===== src/rtl/gauss_window_ctrl.sv =====
// ---------------------------------------------------------------------------------------------
// gauss_window_ctrl
//
// Raster-scan scheduler for the 3x3 Gaussian computing_block. Counts pixels written into the
// shared pixel buffer, decides when each output window is complete, presents the window centre
// with its corner_type kernel selector, and throttles input so a pixel still needed by a
// pending window is never overwritten.
//
// Optional feature: define GAUSS_CTRL_ABORT_EN to make `abort` cancel a running frame.
// Without it the abort port exists but is ignored.
//
// Ports:
//   clk          clock, rising edge
//   rst          synchronous active-high reset
//   start        frame start request, honoured only in IDLE
//   abort        frame abort request (only with GAUSS_CTRL_ABORT_EN)
//   in_valid     source holds a pixel
//   in_ready     pixel accepted this cycle when in_valid is also high
//   wr_idx       linear index of the pixel being accepted
//   win_valid    window at (win_row, win_col) is complete in the buffer
//   win_ready    datapath consumes the window
//   win_row      window centre row
//   win_col      window centre column
//   corner_type  kernel selector (0 outside RUN)
//   busy         high while a frame is running
//   done         one-cycle pulse after the last window is consumed
// ---------------------------------------------------------------------------------------------
module gauss_window_ctrl #(
   parameter int unsigned IMG_WIDTH  = 8,
   parameter int unsigned IMG_HEIGHT = 8,
   parameter int unsigned BUF_DEPTH  = 3 * IMG_WIDTH,
   localparam int unsigned COL_W = $clog2(IMG_WIDTH),
   localparam int unsigned ROW_W = $clog2(IMG_HEIGHT),
   localparam int unsigned IDX_W = $clog2(IMG_WIDTH * IMG_HEIGHT + 1)
) (
   input  logic             clk,
   input  logic             rst,
   input  logic             start,
   input  logic             abort,
   input  logic             in_valid,
   output logic             in_ready,
   output logic [IDX_W-1:0] wr_idx,
   output logic             win_valid,
   input  logic             win_ready,
   output logic [ROW_W-1:0] win_row,
   output logic [COL_W-1:0] win_col,
   output logic [3:0]       corner_type,
   output logic             busy,
   output logic             done
);

   localparam int unsigned N_PIX = IMG_WIDTH * IMG_HEIGHT;
   // Two spare bits so need and the throttle sums can never wrap.
   localparam int unsigned SUM_W = IDX_W + 2;

   localparam logic [SUM_W-1:0] N_EXT  = SUM_W'(N_PIX);
   localparam logic [SUM_W-1:0] D_EXT  = SUM_W'(BUF_DEPTH);
   localparam logic [SUM_W-1:0] W1_EXT = SUM_W'(IMG_WIDTH + 1);
   localparam logic [SUM_W-1:0] W2_EXT = SUM_W'(IMG_WIDTH + 2);

   localparam logic [IDX_W-1:0] N_IDX    = IDX_W'(N_PIX);
   localparam logic [IDX_W-1:0] LAST_IDX = IDX_W'(N_PIX - 1);
   localparam logic [IDX_W-1:0] IDX_ONE  = IDX_W'(1);
   localparam logic [COL_W-1:0] COL_LAST = COL_W'(IMG_WIDTH - 1);
   localparam logic [COL_W-1:0] COL_ONE  = COL_W'(1);
   localparam logic [ROW_W-1:0] ROW_LAST = ROW_W'(IMG_HEIGHT - 1);
   localparam logic [ROW_W-1:0] ROW_ONE  = ROW_W'(1);

   typedef enum logic [1:0] {
      StIdle,
      StRun,
      StDone
   } state_e;

   state_e           state_q, state_d;
   logic [IDX_W-1:0] acc_cnt_q, acc_cnt_d;
   logic [IDX_W-1:0] out_idx_q, out_idx_d;
   logic [ROW_W-1:0] row_q, row_d;
   logic [COL_W-1:0] col_q, col_d;

   logic             run;
   logic [SUM_W-1:0] acc_ext;
   logic [SUM_W-1:0] out_ext;
   logic [SUM_W-1:0] need_raw;
   logic [SUM_W-1:0] need;
   logic             accept;
   logic             consume;

`ifndef GAUSS_CTRL_ABORT_EN
   logic unused_abort;
   assign unused_abort = abort;
`endif

   // ------------------------------------------------------------------------------------------
   // Decode from registered state only: no path from in_valid or win_ready to the handshakes.
   // ------------------------------------------------------------------------------------------
   assign run     = (state_q == StRun);
   assign acc_ext = {2'b00, acc_cnt_q};
   assign out_ext = {2'b00, out_idx_q};

   // The last column has no right neighbour, so its window completes one pixel earlier.
   assign need_raw = out_ext + ((col_q == COL_LAST) ? W1_EXT : W2_EXT);
   assign need     = (need_raw > N_EXT) ? N_EXT : need_raw;

   // Keep pixel (r-1, c-1) of the pending window alive in the circular buffer.
   assign in_ready  = run && (acc_ext < N_EXT) && ((acc_ext + W1_EXT) < (out_ext + D_EXT));
   assign win_valid = run && (acc_ext >= need);

   assign accept  = in_valid & in_ready;
   assign consume = win_valid & win_ready;

   assign wr_idx  = acc_cnt_q;
   assign win_row = row_q;
   assign win_col = col_q;
   assign busy    = run;
   assign done    = (state_q == StDone);

   always_comb begin
      corner_type = 4'd0;
      if (run) begin
         if (row_q == '0) begin
            if (col_q == '0) begin
               corner_type = 4'd1;
            end else if (col_q == COL_LAST) begin
               corner_type = 4'd2;
            end else begin
               corner_type = 4'd8;
            end
         end else if (row_q == ROW_LAST) begin
            if (col_q == '0) begin
               corner_type = 4'd5;
            end else if (col_q == COL_LAST) begin
               corner_type = 4'd6;
            end else begin
               corner_type = 4'd8;
            end
         end else begin
            if (col_q == '0) begin
               corner_type = 4'd3;
            end else if (col_q == COL_LAST) begin
               corner_type = 4'd4;
            end else begin
               corner_type = 4'd8;
            end
         end
      end
   end

   // ------------------------------------------------------------------------------------------
   // Next-state logic
   // ------------------------------------------------------------------------------------------
   always_comb begin
      state_d   = state_q;
      acc_cnt_d = acc_cnt_q;
      out_idx_d = out_idx_q;
      row_d     = row_q;
      col_d     = col_q;

      case (state_q)
         StIdle: begin
            if (start) begin
               state_d   = StRun;
               acc_cnt_d = '0;
               out_idx_d = '0;
               row_d     = '0;
               col_d     = '0;
            end
         end

         StRun: begin
            if (accept && (acc_cnt_q != N_IDX)) begin
               acc_cnt_d = acc_cnt_q + IDX_ONE;
            end
            if (consume) begin
               out_idx_d = out_idx_q + IDX_ONE;
               if (col_q == COL_LAST) begin
                  col_d = '0;
                  row_d = row_q + ROW_ONE;
               end else begin
                  col_d = col_q + COL_ONE;
               end
               if (out_idx_q == LAST_IDX) begin
                  state_d = StDone;
                  // Park the coordinates so win_row never shows an out-of-frame row.
                  row_d   = '0;
                  col_d   = '0;
               end
            end
`ifdef GAUSS_CTRL_ABORT_EN
            // Abort overrides any accept or consume in the same cycle.
            if (abort) begin
               state_d   = StIdle;
               acc_cnt_d = '0;
               out_idx_d = '0;
               row_d     = '0;
               col_d     = '0;
            end
`endif
         end

         StDone: begin
            state_d = StIdle;
         end

         default: begin
            state_d = StIdle;
         end
      endcase
   end

   always_ff @(posedge clk) begin
      if (rst) begin
         state_q   <= StIdle;
         acc_cnt_q <= '0;
         out_idx_q <= '0;
         row_q     <= '0;
         col_q     <= '0;
      end else begin
         state_q   <= state_d;
         acc_cnt_q <= acc_cnt_d;
         out_idx_q <= out_idx_d;
         row_q     <= row_d;
         col_q     <= col_d;
      end
   end

endmodule


===== config.mk =====
export PLATFORM = ihp-sg13g2
export DESIGN_NAME = gauss_window_ctrl
export DESIGN_NICKNAME = d
export VERILOG_FILES = /design/src/rtl/gauss_window_ctrl.sv
export SDC_FILE = /design/constraint.sdc
export NUM_CORES = 1
export LEC_CHECK = 0
export BUFFER_PORTS_ARGS = -buffer_cell sg13g2_buf_2
export CAP_MARGIN = 10
export CORE_MARGIN = 20
export CORE_UTILIZATION = 60
export CTS_CLUSTER_SIZE = 5
export DETAILED_ROUTE_END_ITERATION = 10
export HOLD_SLACK_MARGIN = 0.12
export PLACE_DENSITY = 0.78
export SLEW_MARGIN = 20
export SYNTH_ARGS = -nofsm -noshare
export SYNTH_HDL_FRONTEND = slang
export SYNTH_SLANG_ARGS = --single-unit

===== constraint.sdc =====
create_clock -name clk -period 2.25 [get_ports clk]
set_clock_uncertainty 0.2 [all_clocks]
set_input_delay 0.1125 -clock clk [delete_from_list [all_inputs] [get_ports clk]]
set_output_delay 0.1125 -clock clk [all_outputs]
set_load 0.02 [all_outputs]

==> flow_summary.toml, run 1 <==
[floorplan]
dieHeight_um = 122.2
coreArea_mm2 = 0.006477
ioPinCount = 27
taps = 0
rows = 21
die_width_um = 122.2
floorplan.initialDensity_pct = 62.55
die-area_mm2 = 0.01493

[clock_network]
cts-root-buf = "buf_4"
path_clk_slew_ps = 50
clk_latency_ps = 200
ctsHtreeMaxLevel = 2
clock-sinks = 22
clockBufferDepth = 2
cts_tree = "built"
cts_setup_buffers = 0
numCtsBuffers = 5

[sta]
post-route-min-period_ps = 2092
worstMarginPinSlew_ps = 301.7
tns_ps = 0
fin_crit_sh_pct = 92.97
fmax_mhz = 478.0
drv_fanout = 0
grt_setup_unrepaired = "false"
finalHoldViolCount = 0
slew_headroom_pct = 87.97
setup_viol = 0
hold_ws_ps = 125.1
drv_slew = 0

[place]
dpl.cell_count = 377
portBuffers = 25
gp_congestion = 0.4697
hpwl_mm = 6.622

[layout]
final_cells = 389
fill_cells = 361
final-seq-area_mm2 = 0.001078
area_growth_pct = 11.33
n_antenna_cell = 0
drive_gt1_share_pct = 12.34
multi_input_area_mm2 = 0.002540
fin_nets = 395

[synth]
yosysTopAreaCellShare_pct = 26.60
yosys_warnings = 1
synth.distinct_cells = 38
synth_seq_area_share_pct = 26.60
synth_seq_cells = 22
synthCells = 325
synth_top_cells_by_count = "37 x o21ai_1, 29 x a21oi_1, 28 x nand2_1"
yosys.area.top_type = "dfrbpq_1"
synth.avg_cell_area_um2 = 12.47
synth_area_leaders = "dfrbpq_1 27%, o21ai_1 8.3%, a21oi_1 6.5%"
ys.flop_type = "dfrbpq_1"
syn_area_mm2 = 0.004052
synth_most_common_cell = "o21ai_1"

[grt]
grt_use_total_pct = 8.155
grt_first_pass_wirelength_mm = 13.87
grt_antenna_before_repair = 0
first_global_vias = 2423
grt-ovfl-total = 0
grt_max_degree = 9

[route]
viasPerCell = 6.458
drc_errors = 0
drtIter0Drc = 148
drt_first_pass_iters = 4
drtAntennaViolNets = 0
drt_wl_total_mm = 8.592
vias = 2512
wl_per_cell_um = 22.09

[critical_path]
path_max_fanout = 8
r2r_slack_ps = 170
worstSetupEndpointType = "output port"
critPathRequiredTime_ps = 1940
worstSetupPathType = "flop to output port"
startpoint_type = "flop"
worstPathArrival_ps = 1780

[power_and_ir_drop]
max-vdd-ir-drop_mv = 2.188
total_leakage_power_uw = 0.1369
p_per_area_mw_per_mm2 = 174.6

[worst_hold_path]
hold_class = "flop to flop"

[flow_run]
maxCapViolations = 0

[outcome]
status = "completed"
## timing repair
action,in CTS,in global routing
hold buffers,5,0
endpoints found under the setup margin,0,0
hold endpoints to repair,17,0
gates resized for setup,0,0
## path summary, 6_finish.rpt
path / cells after the start / to / start
setup / recovery: 10 / win_valid / out_idx_q[1]
hold / removal: 2 / win_row[1] / win_row[1]
hold reg to reg: 2 / win_row[1] / win_row[1]
setup reg to reg: 10 / wr_idx[2] / out_idx_q[0]
## per-layer routing
layer | vias up | part of all wire (%) | global-route usage, % | wire length (µm)
Metal1 | 1280 | - | - | -
Metal2 | 1136 | 52 | 20.94 | 4455
Metal4 | 0 | 6.0 | 0 | 518
Metal5 | - | 0 | 0 | 0
Metal3 | 96 | 42 | 12.67 | 3618
## area by class of cell
type,instances,share of cell area [%]
Inverter,18,2.494
Clock buffer,5,1.609
Clock inverter,2,0.2414
Tie cell,22,3.540
Timing Repair Buffer,61,11.91
Multi-Input combinational cell,259,56.32
Sequential cell,22,23.89
## power breakdown
group | total (µW) | internal, µW | switching, µW
combinational | 69.4 | 21.7 | 47.6
clock | 185 | 84.9 | 99.8
sequential | 533 | 530 | 2.92
total | 788 | 637 | 150
## registers in the layout (all words and copies together), names as in the netlist
signal	flops
state_q	2
win_row	3
out_idx_q	7
win_col	3
wr_idx	7
## critical path, cell delays in order (launching register included)
cell and delay, ps:
dfrbpq_1 240, buf_1 190, and2_2 160, o21ai_1 130, a22oi_1 150, a21oi_1 100
a21o_1 140, a21oi_2 150, inv_4 80, buf_1 130, buf_2 120
## cell usage in the layout (no fill, tap or decap), drive strengths merged, types with 7 or more instances in the layout
cell type / netlist / routed
a221oi: 10 / 10
nand3: 25 / 25
nor3: 17 / 17
tiehi: 1 / 22
dfrbpq: 22 / 22
nand2: 30 / 30
nor2: 26 / 26
and2: 9 / 9
nor2b: 7 / 7
nor4: 8 / 8
buf: 25 / 61
nand4: 9 / 9
and3: 7 / 7
nand2b: 12 / 12
o21ai: 37 / 37
inv: 18 / 20
a21oi: 31 / 31
a21o: 8 / 8
## per-stage QoR
stage / total power [µW] / cell area (µm²) / utilization, % / setup WS (ps)
2_1_floorplan: 587.3 / 4204 / - / 409.2
3_3_place_gp: 602.9 / 4345 / 67.09 / 276.7
3_5_place_dp: 604.2 / 4345 / 67.09 / 225.4
4_1_cts: 793.1 / 4511 / 69.64 / 172.9
5_1_grt: 814.4 / 4511 / 69.64 / 29.87
6_report: 787.5 / 4511 / 69.64 / 158.1
## logic make-up after synthesis
kind of cell | synth area share, %
AOI/OAI and AO/OA | 22.39
buffers and inverters | 10.52
and+or+nand+nor | 38.34
other | 0.1791
DFF | 26.60
xor gates and xnor gates | 1.075
muxes | 0.8957
Note: power is estimated with default switching activity, not from simulation.
==> run 2: changes to the inputs <==
--- a/config.mk
+++ b/config.mk
@@ -5,15 +5,16 @@
 export SDC_FILE = /design/constraint.sdc
 export NUM_CORES = 1
 export LEC_CHECK = 0
+export ABC_AREA = 1
 export BUFFER_PORTS_ARGS = -buffer_cell sg13g2_buf_2
 export CAP_MARGIN = 10
 export CORE_MARGIN = 20
-export CORE_UTILIZATION = 60
+export CORE_UTILIZATION = 58
 export CTS_CLUSTER_SIZE = 5
 export DETAILED_ROUTE_END_ITERATION = 10
 export HOLD_SLACK_MARGIN = 0.12
 export PLACE_DENSITY = 0.78
-export SLEW_MARGIN = 20
+export SLEW_MARGIN = 40
 export SYNTH_ARGS = -nofsm -noshare
 export SYNTH_HDL_FRONTEND = slang
 export SYNTH_SLANG_ARGS = --single-unit
==> run 2 against run 1 <==
Effect of this change:
- design area decreased by 21%
- non-clock buffer count decreased by 27
- clock power decreased by 4%
- fmax increased by 5.8%
- critical endpoint is now out_idx_q[3]
- synthesized cell count decreased by 20%
==> flow_summary.toml, run 2 <==
[critical_path]
worstPathArrival_ps = 1850
worstSetupEndpointType = "flop"
cp_common_cell = "nand2_1"
slowest_delay_ps = 240
path_max_fanout = 8
startpoint_type = "flop"
crit_start = "win_col[0]"
worstSetupPathType = "flop to flop"
critPathRequiredTime_ps = 2130
r2r-start = "win_col[0]"
path_cells = "nand3_1 -> nand2_1 -> nand3_1 -> nand2_1 -> nand2_1 -> nand2_1 -> nand2_1 -> nand2_1 -> nand2_1 -> nand2_1 -> nand2_1 -> nand2_1 -> nand2_2 -> nand2_2 -> buf_1 -> inv_4 -> a21oi_1 -> nor2_1"
cp_slowest_cell = "dfrbpq_1"

[route]
viasPerCell = 5.338
drt_first_pass_iters = 4
drtIter0Drc = 138
drt_wl_total_mm = 5.733
vias = 1708
drc_errors = 0
wl_per_cell_um = 17.92
drtAntennaViolNets = 0

[clock_network]
clockBufferDepth = 2
clk_latency_ps = 190
numCtsBuffers = 5
cts_resized = 0
clock-sinks = 22
cts_tree = "built"
ctsHtreeMaxLevel = 2
cts-root-buf = "buf_4"
path_clk_slew_ps = 40

[sta]
finalHoldViolCount = 0
hold_ws_ps = 120.4
post-route-min-period_ps = 1978
setup_viol = 0
slew_headroom_pct = 89.08
drv_fanout = 0
fmax_mhz = 505.5
drv_slew = 0
grt_setup_unrepaired = "false"
tns_ps = 0
fin_crit_sh_pct = 87.91
worstMarginPinSlew_ps = 273.7

[synth]
syn_area_mm2 = 0.003026
synth_area_leaders = "dfrbpq_1 36%, nand2_1 14%, nor2_1 8.9%"
synth_seq_cells = 22
yosysTopAreaCellShare_pct = 35.61
synth_seq_area_share_pct = 35.61
ys.flop_type = "dfrbpq_1"
synth.avg_cell_area_um2 = 11.69
synth_top_cells_by_count = "58 x nand2_1, 37 x nor2_1, 34 x inv_1"
yosys.area.top_type = "dfrbpq_1"
synth.distinct_cells = 24
synthCells = 259
yosys_warnings = 1
synth_most_common_cell = "nand2_1"

[floorplan]
dieHeight_um = 112.2
floorplan.initialDensity_pct = 61.78
taps = 0
die-area_mm2 = 0.01260
rows = 18
coreArea_mm2 = 0.004899
ioPinCount = 27
die_width_um = 112.2

[place]
dpl.cell_count = 309
portBuffers = 25
hpwl_mm = 4.600
gp_congestion = 0.4969
placed_area_mm2 = 0.003435

[layout]
area_growth_pct = 18.41
fin_area_mm2 = 0.003583
layout_commonest_cell = "nand2_1"
final_cells = 320
drive_gt1_share_pct = 13.13
n_antenna_cell = 0
fin_nets = 326
fill_cells = 257
final_cell_mix = "58 x nand2_1, 37 x nor2_1, 36 x inv_1, 26 x a21oi_1, 25 x buf_2"

[grt]
grt-ovfl-total = 0
grt_use_total_pct = 6.769
grt_first_pass_wirelength_mm = 9.676
grt_antenna_before_repair = 0
first_global_vias = 1703
grt_max_degree = 9

[worst_hold_path]
hold_class = "flop to flop"
holdCritStartpoint = "win_col[2]"

[power_and_ir_drop]
max-vdd-ir-drop_mv = 3.686
total_leakage_power_uw = 0.09662
p_total_uw = 970.6
p_per_area_mw_per_mm2 = 270.9

[flow_run]
maxCapViolations = 0

[outcome]
status = "completed"
## run 2: cell count changes in the layout (fill, tap and decap cells not counted), moves of 10 or more
cell	delta
a221oi_1	-10
buf_1	-24
inv_1	+20
nand2_1	+30
nand2b_1	-10
nor2_1	+11
o21ai_1	-24
## run 2: what timing repair did
| item | in CTS | in global routing |
|---|---|---|
| hold buffers | 4 | 0 |
| endpoints found under the hold margin | 13 | 0 |
| setup buffers | 0 | 0 |
## run 2: layer usage
layer	up-vias	global-route usage, %	routed length (µm)
Metal1	951	-	-
Metal2	736	18.83	3293
Metal3	21	9.212	2302
Metal4	0	0.3890	137
Metal5	-	0	0
## run 2: critical path: cells and delay by family (launching register included)
kind	cells	cell delay [ps]
simple gates	15	1080
compound gates	1	80
buf+inv	2	270
flops	1	240
## run 2: final cells by class
class / instances / area (µm²) / area share (%)
tie cells: 22 / 159.7 / 4.456
clock buffers: 5 / 72.58 / 2.025
inverters: 35 / 196.0 / 5.468
clock inverters: 2 / 10.89 / 0.3038
repair buffers: 34 / 328.4 / 9.165
flip-flops and latches: 22 / 1078 / 30.08
multi-input cells: 200 / 1738 / 48.51
## run 2: logic make-up after synthesis
group | count (synthesis) | share of synthesized area [%]
xor gates and xnor gates | 6 | 2.878
DFF | 22 | 35.61
and+or+nand+nor | 152 | 41.73
buffers and inverters | 36 | 6.715
AOI/OAI and AO/OA | 42 | 12.83
other | 1 | 0.2398
## run 2: where the power goes
part / internal (µW) / switching [µW]
Combinational: 80.9 / 129
Clock: 84.7 / 93.1
Sequential: 563 / 19.1
Total: 729 / 242
## run 2: final timing paths
path | cells after the start | to | slack (ps)
min reg2reg | 2 | win_col[2] | 120
min | 2 | win_col[2] | 120
max reg2reg | 18 | out_idx_q[3] | 270
max | 18 | out_idx_q[3] | 270
## run 2: metrics by stage
stage / worst slack, ps / util [%]
after global placement: 312.2 / 70.11
after floorplan: 526.6 / -
after detailed placement: 290.3 / 70.11
final: 272.0 / 73.15
after global routing: 23.23 / 73.15
after CTS: 264.6 / 73.15
==> run 3: changes to the inputs <==
--- a/config.mk
+++ b/config.mk
@@ -5,15 +5,14 @@
 export SDC_FILE = /design/constraint.sdc
 export NUM_CORES = 1
 export LEC_CHECK = 0
-export ABC_AREA = 1
 export BUFFER_PORTS_ARGS = -buffer_cell sg13g2_buf_2
 export CAP_MARGIN = 10
 export CORE_MARGIN = 20
-export CORE_UTILIZATION = 58
+export CORE_UTILIZATION = 60
 export CTS_CLUSTER_SIZE = 5
 export DETAILED_ROUTE_END_ITERATION = 10
 export HOLD_SLACK_MARGIN = 0.12
-export PLACE_DENSITY = 0.78
+export PLACE_DENSITY = 0.81
 export SLEW_MARGIN = 40
 export SYNTH_ARGS = -nofsm -noshare
 export SYNTH_HDL_FRONTEND = slang
==> run 3 against run 2 <==
Effect of this change:
- non-clock buffer count rose by 33
- critical path depth fell by 7
- via count rose by 51%
- global-route usage rose by 1.5 points
- first-iteration DRC count rose by 70%
- clock power rose by 6%
- utilization fell by 2.8 points
- routed wire length rose by 53%
- final cell count rose by 23%
- critical path type unchanged
==> flow_summary.toml, run 3 (synthesized netlist as in run 1, its figures left out) <==
[sta]
finalHoldViolCount = 0
slew_headroom_pct = 88.05
setup_viol = 0
fin_crit_sh_pct = 93.47
worstMarginPinSlew_ps = 299.6
tns_ps = 0
hold_ws_ps = 183.5
fmax_mhz = 475.5
grt_setup_unrepaired = "false"
post-route-min-period_ps = 2103
drv_fanout = 0
drv_slew = 0

[grt]
grt-ovfl-total = 0
grt_use_total_pct = 8.282
grt_antenna_before_repair = 0
grt_max_degree = 9
first_global_vias = 2345
grt_first_pass_wirelength_mm = 14.05

[worst_hold_path]
holdPathStages = 2
hold_class = "flop to flop"
min_to = "win_row[0]"
holdCritStartpoint = "win_row[0]"

[layout]
layout_commonest_cell = "o21ai_1"
fill_cells = 342
area_growth_pct = 12.54
final_cells = 395
fin_nets = 401
n_antenna_cell = 0
final_cell_mix = "37 x o21ai_1, 34 x buf_1, 29 x a21oi_1, 28 x nand2_1, 28 x buf_2"
fin_area_mm2 = 0.004560
drive_gt1_share_pct = 12.66

[floorplan]
ioPinCount = 27
taps = 0
die_width_um = 122.2
dieHeight_um = 122.2
floorplan.initialDensity_pct = 62.55
coreArea_mm2 = 0.006477
die-area_mm2 = 0.01493
rows = 21

[route]
drc_errors = 0
drtIter0Drc = 234
vias = 2582
drtAntennaViolNets = 0
drt_wl_total_mm = 8.768
drt_first_pass_iters = 4
viasPerCell = 6.537
wl_per_cell_um = 22.20

[critical_path]
r2r-start = "out_idx_q[2]"
critPathRequiredTime_ps = 2140
r2r_slack_ps = 150
path_max_fanout = 7
worstSetupPathType = "flop to flop"
startpoint_type = "flop"
worstSetupEndpointType = "flop"
worstRegToRegCells = 11
worstPathArrival_ps = 1990
r2r_end = "state_q[0]"

[place]
gp_congestion = 0.4704
portBuffers = 25
dpl.cell_count = 377
hpwl_mm = 6.599
placed_area_mm2 = 0.004345

[power_and_ir_drop]
total_leakage_power_uw = 0.1384
max-vdd-ir-drop_mv = 2.618
p_per_area_mw_per_mm2 = 173.6
p_total_uw = 791.3

[clock_network]
cts-root-buf = "buf_4"
clockBufferDepth = 2
ctsHtreeMaxLevel = 2
cts_tree = "built"
numCtsBuffers = 5
clock-sinks = 22
path_clk_slew_ps = 50
clk_latency_ps = 200

[outcome]
status = "completed"

[flow_run]
maxCapViolations = 0
run 3: cell count changes in the layout (fill, tap and decap cells not counted), moves of 10 or more:
cell,before,now
nand2_1,58,28
nand2b_1,2,12
nor2_1,37,25
a221oi_1,0,10
o21ai_1,13,37
buf_1,5,34
inv_1,36,16
run 3: critical path, stage by stage (launching register included):
cell	delay [ps]
dfrbpq_1	240
buf_1	170
and2_2	150
nand2_1	130
nor2_2	140
nand3_1	110
buf_2	120
nand2_2	90
nand3_1	100
a21oi_1	110
nor4_1	70
dlygate4sd3_1	390
run 3: worst max path at each step:
stage                      end  slack (ps)  depth (start not counted)         start
floorplan           win_col[0]         410                          9    win_col[1]
global placement     wr_idx[2]         250                         10  out_idx_q[2]
detailed placement   wr_idx[2]         210                         10  out_idx_q[2]
CTS                 state_q[0]          60                         10  out_idx_q[2]
global route        state_q[0]           6                         11  out_idx_q[2]
finish              state_q[0]         150                         11  out_idx_q[2]
run 3: repair_timing:
item | CTS | global route
hold buffers | 5 | 0
setup buffers | 0 | 6
endpoints found under the setup margin | 0 | 2
resized for setup | 0 | 1
endpoints found under the hold margin | 17 | 0
run 3: area by class of cell:
type                            instances  area, µm²  share of cell area, %
Clock buffer                            5      72.58                  1.592
Clock inverter                          2      10.89                 0.2388
Inverter                               18      112.5                  2.467
Multi-Input combinational cell        259       2544                  55.79
Sequential cell                        22       1078                  23.64
Tie cell                               22      159.7                  3.502
Timing Repair Buffer                   67      582.4                  12.77
run 3: metal layers:
layer	vias up	GRT usage [%]	wire length, µm
Metal1	1297	-	-
Metal2	1139	21.66	4510
Metal3	144	12.57	3662
Metal4	2	0	575
Metal5	-	0	19
run 3: where the power goes:
part	internal [µW]	switching [µW]
Combinational	22.9	47.1
Sequential	530	2.60
Clock	85.0	103
Total	638	153
run 3: through the flow:
step / utilization (%) / setup WS, ps
3_5_place_dp: 67.09 / 209.2
4_1_cts: 69.64 / 55.71
3_3_place_gp: 67.09 / 253.1
2_1_floorplan: - / 409.2
6_report: 70.39 / 147.0
5_1_grt: 70.39 / 5.962
